`src/rtl/step_pulse_generator.sv`:
```
// Avalon-MM step/direction pulse generator: emits COUNT step pulses at a programmed period and
// width, holding direction stable for DIR_SETUP clocks before the first rise of each move.
module step_pulse_generator #(
    parameter int unsigned DIR_SETUP = 4,
    parameter int unsigned WIDTH_W   = 16
) (
    input  logic        csi_MCLK_clk,
    input  logic        rsi_MRST_reset_n,
    input  logic [2:0]  avs_ctrl_address,
    input  logic        avs_ctrl_write,
    input  logic        avs_ctrl_read,
    input  logic [31:0] avs_ctrl_writedata,
    input  logic [3:0]  avs_ctrl_byteenable,
    output logic [31:0] avs_ctrl_readdata,
    output logic        avs_ctrl_waitrequest,
    output logic        coe_step,
    output logic        coe_dir,
    output logic        ins_irq
);

    localparam logic [2:0]  AddrPeriod = 3'd0;
    localparam logic [2:0]  AddrWidth  = 3'd1;
    localparam logic [2:0]  AddrCount  = 3'd2;
    localparam logic [2:0]  AddrCtrl   = 3'd3;
    localparam logic [2:0]  AddrStatus = 3'd4;
    localparam logic [2:0]  AddrRemain = 3'd5;
    localparam logic [31:0] SetupLast  = 32'(DIR_SETUP - 1);

    typedef enum logic [1:0] {StIdle, StSetup, StHigh, StLow} state_e;

    state_e             state_q;
    logic [31:0]        period_q;
    logic [WIDTH_W-1:0] width_q;
    logic [31:0]        count_q;
    logic [31:0]        remain_q;
    logic [31:0]        phase_q;
    logic [31:0]        eff_period_q;
    logic [31:0]        eff_width_q;
    logic               dir_q;
    logic               irq_en_q;
    logic               done_q;
    logic               irq_q;
    logic               step_q;
    logic               step_dir_q;
    logic [31:0]        rdata_q;

    logic        busy;
    logic        wr_period, wr_width, wr_count, wr_ctrl, wr_status;
    logic        start_req, abort_req;
    logic [31:0] per_eff, wid_raw, wid_eff;

    function automatic logic [31:0] be_merge(input logic [31:0] old_val,
                                             input logic [31:0] new_val,
                                             input logic [3:0]  be);
        logic [31:0] r;
        for (int i = 0; i < 4; i++) begin
            r[8*i +: 8] = be[i] ? new_val[8*i +: 8] : old_val[8*i +: 8];
        end
        return r;
    endfunction

    assign busy      = (state_q != StIdle);
    assign wr_period = avs_ctrl_write && (avs_ctrl_address == AddrPeriod);
    assign wr_width  = avs_ctrl_write && (avs_ctrl_address == AddrWidth);
    assign wr_count  = avs_ctrl_write && (avs_ctrl_address == AddrCount);
    assign wr_ctrl   = avs_ctrl_write && (avs_ctrl_address == AddrCtrl);
    assign wr_status = avs_ctrl_write && (avs_ctrl_address == AddrStatus);
    // Abort beats start when both arrive in one write.
    assign start_req = wr_ctrl && avs_ctrl_writedata[0] && !avs_ctrl_writedata[2];
    assign abort_req = wr_ctrl && avs_ctrl_writedata[2];

    always_comb begin
        per_eff = (period_q < 32'd2) ? 32'd2 : period_q;
        wid_raw = (width_q == '0) ? 32'd1 : 32'(width_q);
        wid_eff = (wid_raw > (per_eff - 32'd1)) ? (per_eff - 32'd1) : wid_raw;
    end

    always_ff @(posedge csi_MCLK_clk or negedge rsi_MRST_reset_n) begin
        if (!rsi_MRST_reset_n) begin
            state_q      <= StIdle;
            period_q     <= '0;
            width_q      <= '0;
            count_q      <= '0;
            remain_q     <= '0;
            phase_q      <= '0;
            eff_period_q <= '0;
            eff_width_q  <= '0;
            dir_q        <= 1'b0;
            irq_en_q     <= 1'b0;
            done_q       <= 1'b0;
            irq_q        <= 1'b0;
            step_q       <= 1'b0;
            step_dir_q   <= 1'b0;
        end else begin
            if (wr_period) begin
                period_q <= be_merge(period_q, avs_ctrl_writedata, avs_ctrl_byteenable);
            end
            if (wr_width) begin
                width_q <= WIDTH_W'(be_merge(32'(width_q), avs_ctrl_writedata,
                                             avs_ctrl_byteenable));
            end
            if (wr_count) begin
                count_q <= be_merge(count_q, avs_ctrl_writedata, avs_ctrl_byteenable);
            end
            if (wr_ctrl) begin
                dir_q    <= avs_ctrl_writedata[1];
                irq_en_q <= avs_ctrl_writedata[3];
            end
            // A completion in the same cycle as a W1C overrides the clear below.
            if (wr_status && avs_ctrl_writedata[1]) begin
                done_q <= 1'b0;
            end
            irq_q <= done_q && irq_en_q;

            unique case (state_q)
                StIdle: begin
                    if (start_req) begin
                        if (count_q == '0) begin
                            done_q <= 1'b1;
                        end else begin
                            remain_q   <= count_q;
                            step_dir_q <= avs_ctrl_writedata[1];
                            done_q     <= 1'b0;
                            phase_q    <= '0;
                            state_q    <= StSetup;
                        end
                    end
                end
                StSetup: begin
                    if (abort_req) begin
                        done_q  <= 1'b1;
                        state_q <= StIdle;
                    end else if (phase_q == SetupLast) begin
                        state_q      <= StHigh;
                        step_q       <= 1'b1;
                        eff_period_q <= per_eff;
                        eff_width_q  <= wid_eff;
                        remain_q     <= remain_q - 32'd1;
                        phase_q      <= 32'd1;
                    end else begin
                        phase_q <= phase_q + 32'd1;
                    end
                end
                StHigh: begin
                    if (abort_req) begin
                        step_q  <= 1'b0;
                        done_q  <= 1'b1;
                        state_q <= StIdle;
                    end else begin
                        if (phase_q >= eff_width_q) begin
                            step_q  <= 1'b0;
                            state_q <= StLow;
                        end
                        phase_q <= phase_q + 32'd1;
                    end
                end
                StLow: begin
                    if (abort_req) begin
                        done_q  <= 1'b1;
                        state_q <= StIdle;
                    end else if (phase_q >= eff_period_q) begin
                        if (remain_q != '0) begin
                            state_q      <= StHigh;
                            step_q       <= 1'b1;
                            eff_period_q <= per_eff;
                            eff_width_q  <= wid_eff;
                            remain_q     <= remain_q - 32'd1;
                            phase_q      <= 32'd1;
                        end else begin
                            done_q  <= 1'b1;
                            state_q <= StIdle;
                        end
                    end else begin
                        phase_q <= phase_q + 32'd1;
                    end
                end
                default: state_q <= StIdle;
            endcase
        end
    end

    always_ff @(posedge csi_MCLK_clk or negedge rsi_MRST_reset_n) begin
        if (!rsi_MRST_reset_n) begin
            rdata_q <= '0;
        end else if (avs_ctrl_read && !avs_ctrl_write) begin
            case (avs_ctrl_address)
                AddrPeriod: rdata_q <= period_q;
                AddrWidth:  rdata_q <= 32'(width_q);
                AddrCount:  rdata_q <= count_q;
                AddrCtrl:   rdata_q <= {28'd0, irq_en_q, 1'b0, dir_q, 1'b0};
                AddrStatus: rdata_q <= {30'd0, done_q, busy};
                AddrRemain: rdata_q <= remain_q;
                default:    rdata_q <= '0;
            endcase
        end
    end

    assign avs_ctrl_readdata    = rdata_q;
    assign avs_ctrl_waitrequest = 1'b0;
    assign coe_step             = step_q;
    assign coe_dir              = step_dir_q;
    assign ins_irq              = irq_q;

endmodule

```
`config.mk`:
```
export PLATFORM = asap7
export DESIGN_NAME = step_pulse_generator
export DESIGN_NICKNAME = d
export VERILOG_FILES = /design/src/rtl/step_pulse_generator.sv
export SDC_FILE = /design/constraint.sdc
export NUM_CORES = 1
export LEC_CHECK = 0
export BUFFER_PORTS_ARGS = -buffer_cell BUFx4_ASAP7_75t_R
export CAP_MARGIN = 25
export CORE_MARGIN = 1.2
export CORE_UTILIZATION = 62
export CORNER = BC
export DETAILED_ROUTE_END_ITERATION = 7
export GPL_TIMING_DRIVEN = 1
export PLACE_DENSITY = 0.8
export SLEW_MARGIN = 25
export SYNTH_ARGS = -nofsm -noshare
export SYNTH_HDL_FRONTEND = slang
export SYNTH_SLANG_ARGS = --single-unit
```
`constraint.sdc`:
```
# times in ps, capacitances in fF
create_clock -name csi_MCLK_clk -period 500 [get_ports csi_MCLK_clk]
set_input_delay 50 -clock csi_MCLK_clk [delete_from_list [all_inputs] [get_ports csi_MCLK_clk]]
set_output_delay 50 -clock csi_MCLK_clk [all_outputs]
set_load 2 [all_outputs]
```
==> impl_metrics.toml <==
[synthesis]
async_flop_share = 1.00
synth_flop_cell = "DFFASRHQNx1"
synthesis.instances = 1560
yosysTopAreaCell = "DFFASRHQNx1"
yosys_warnings = 1
synth_seq_cells = 232
yosys-top-cells-count = "DFFASRHQNx1, INVx1, AO21x1, NOR2x1, BUFx2"
synthTopCellsByArea = "DFFASRHQNx1, AO21x1, NOR2x1"
synth-seq-area-share = 0.406
syn_area_um2 = 217
synth_most_common_cell = "DFFASRHQNx1"
syn_avg_cell_area_um2 = 0.139
synth_cell_types = 46
synth_top_area_share = 0.406

[routing]
first_pass_iters = 5
wirelength_um = 5080
dr_wl_m3_um = 2560
drt_iter0_drc = 492
drc_errors = 0
num_vias = 16428
m2_length_um = 1660
vias_per_cell = 8.20
wl_m4_um = 693
wl_per_cell_um = 2.53
ant_nets = 0

[worst_setup_path]
slowest_delay_ps = 56
critPathMaxFanout = 63
critPathCaptureType = "flop"
cp-start-kind = "flop"
cp.arrival_ps = 516
slowest_stage = "DFFASRHQNx1"
crit_chain = "AND3x2, AND5x1, AND5x1, AND4x2, AND3x1, AO32x1, AOI21x1, BUFx6f, OA222x2, INVx1"
critPathKind = "reg2reg"
required_ps = 562
cp_common_cell = "AND5x1"

[floorplan]
start_util = 0.634
row_count = 68
ios = 79
core_area_um2 = 342
die_w_um = 21.1
die_h_um = 21.1
die-area_um2 = 445

[global_route]
grt_first_pass_wirelength_um = 7730
grt_use_total = 0.131
grt_start_max_net_pins = 75
use_m2 = 0.311
m4_usage = 0.0329
grt-busiest-layer = "M2"
grt_pass1_vias = 14294
grt_use_m3 = 0.273
grt-ovfl-total = 0

[hold_path]
hp-class = "in2reg"

[clocking]
post_cts_resized = 0
cts.reportedPaths.clkPinSlew_ps = 14
clockBufferDepth = 3
cts_made_buffers = 27
holdBufCountCts = 33
clock_sinks = 232
cts-htree-levels = 1
clockRootBuffer = "BUFx4"
clock_latency_ps = 78
postCtsSetupBuffers = 0
cts_tree = "done"

[final_layout]
design_area_um2 = 242
final_nets = 1892
diodes = 0
fill_cells = 1781
syn2layout_area_growth_pct = 11.8
drive_gt1_frac = 0.275

[sta]
slew_headroom = 0.499
rsz0062_at_grt = "false"
finalSetupTns_ps = 0
hold_viol_final = 0
fin_crit_sh = 0.909
setup_viol = 0
tightest_slew_ps = 160
fin_skew_ps = 8.70
fin_crit_ps = 454
drv_slew = 0
max_freq_ghz = 2.20

[pwr]
pwr_density_cell_nw_per_um2 = 12800
vdd_drop_max_uv = 4580
p_leak_nw = 122

[outcome]
status = "complete, no violations"

[place]
port_buffers = 77
place_area_um2 = 232
gp_congestion = 0.609
dp_hpwl_um = 3740

[run]
maxCapViolations = 0
## worst max-delay path, delay by kind of cell, from the launching register on
| family | cells | cell delay [ps] |
|---|---|---|
| buffers and inverters | 2 | 32 |
| DFF | 1 | 56 |
| AOI/OAI and AO/OA | 3 | 110 |
| and+or+nand+nor | 5 | 189 |
## per-stage QoR
step                hold WS [ps]  total power [mW]  worst slack, ps  std cells  utilization
finish                      4.71              3.10             45.7       2003        0.709
global placement            38.6              2.47             77.4       1908        0.678
CTS                        0.165              3.08             66.3       1988        0.706
detailed placement          38.6              2.49             70.5       1908        0.678
global route              0.0770              3.18             48.6       2003        0.709
floorplan                   33.1              2.31              123       1791            -
## kinds of logic (layout without fill, tap and decap cells)
kind of cell | after synthesis | in the layout | synth area share
AND/OR/NAND/NOR | 511 | 511 | 0.218
AO/OA/AOI/OAI | 509 | 509 | 0.278
buffers and inverters | 267 | 343 | 0.0701
flip-flops | 232 | 232 | 0.406
XOR/XNOR | 33 | 33 | 0.0245
adder cells (fa/ha/maj) | 6 | 6 | 0.00363
other | 2 | 233 | 0.000403
## power breakdown
group,switching (mW),internal (mW)
logic,0.636,0.658
clock network,0.250,0.340
registers,0.302,0.910
total,1.19,1.91
## path summary, 6_finish.rpt
kind	from	end	slack (ps)	cells after the start
worst max-delay path	remain_q[0]	remain_q[4]	46	10
worst min-delay path	avs_ctrl_writedata[25]	count_q[25]	5	3
worst max register to register	remain_q[0]	remain_q[4]	46	10
worst min register to register	eff_width_q[5]	eff_width_q[5]	39	1
max in group asynchronous	rsi_MRST_reset_n	phase_q[10]	388	3
min in group asynchronous	rsi_MRST_reset_n	avs_ctrl_readdata[20]	6	2
## cells in the final DEF (no fill, tap or decap), types with 18 or more instances in the layout
cell type    count
DFFASRHQNx1    232
TIEHIx1        232
INVx1          154
AO21x1         151
NOR2x1         114
NAND2x1         93
BUFx4           80
AOI21x1         75
AND3x1          66
OA211x2         63
AND2x2          62
BUFx2           58
OA21x2          57
AND4x1          49
OR3x1           41
BUFx8           30
XNOR2x2         29
OA22x2          28
OR2x2           26
OR4x1           23
OA222x2         23
OAI22x1         20
AND5x1          18
## sequential cells by signal, summed over array words and instances, names as in the netlist
signal and count:
ins_irq 1, remain_q 32, count_q 32, eff_width_q 16, coe_step 1, dir_q 1, period_q 32, phase_q 32
done_q 1, avs_ctrl_readdata 32, width_q 16, eff_period_q 32, coe_dir 1, state_q 2, irq_en_q 1
## routing by layer
layer	vias up	share of wire
M2	9036	0.33
M1	5900	-
M5	0	0.032
M7	-	0
M4	149	0.14
M3	1343	0.50
M6	0	0
## area by class of cell
type / count / area [µm²] / share of cell area
clock buffers: 45 / 6.75 / 0.0278
clock inverters: 2 / 0.190 / 0.000782
inverters: 154 / 6.74 / 0.0278
multi-input cells: 1059 / 114 / 0.469
flip-flops and latches: 232 / 87.9 / 0.363
well taps: 136 / 3.97 / 0.0164
tie cells: 233 / 10.2 / 0.0420
repair buffers: 142 / 13.1 / 0.0539
No activity file was read; power rests on OpenSTA's default activity.
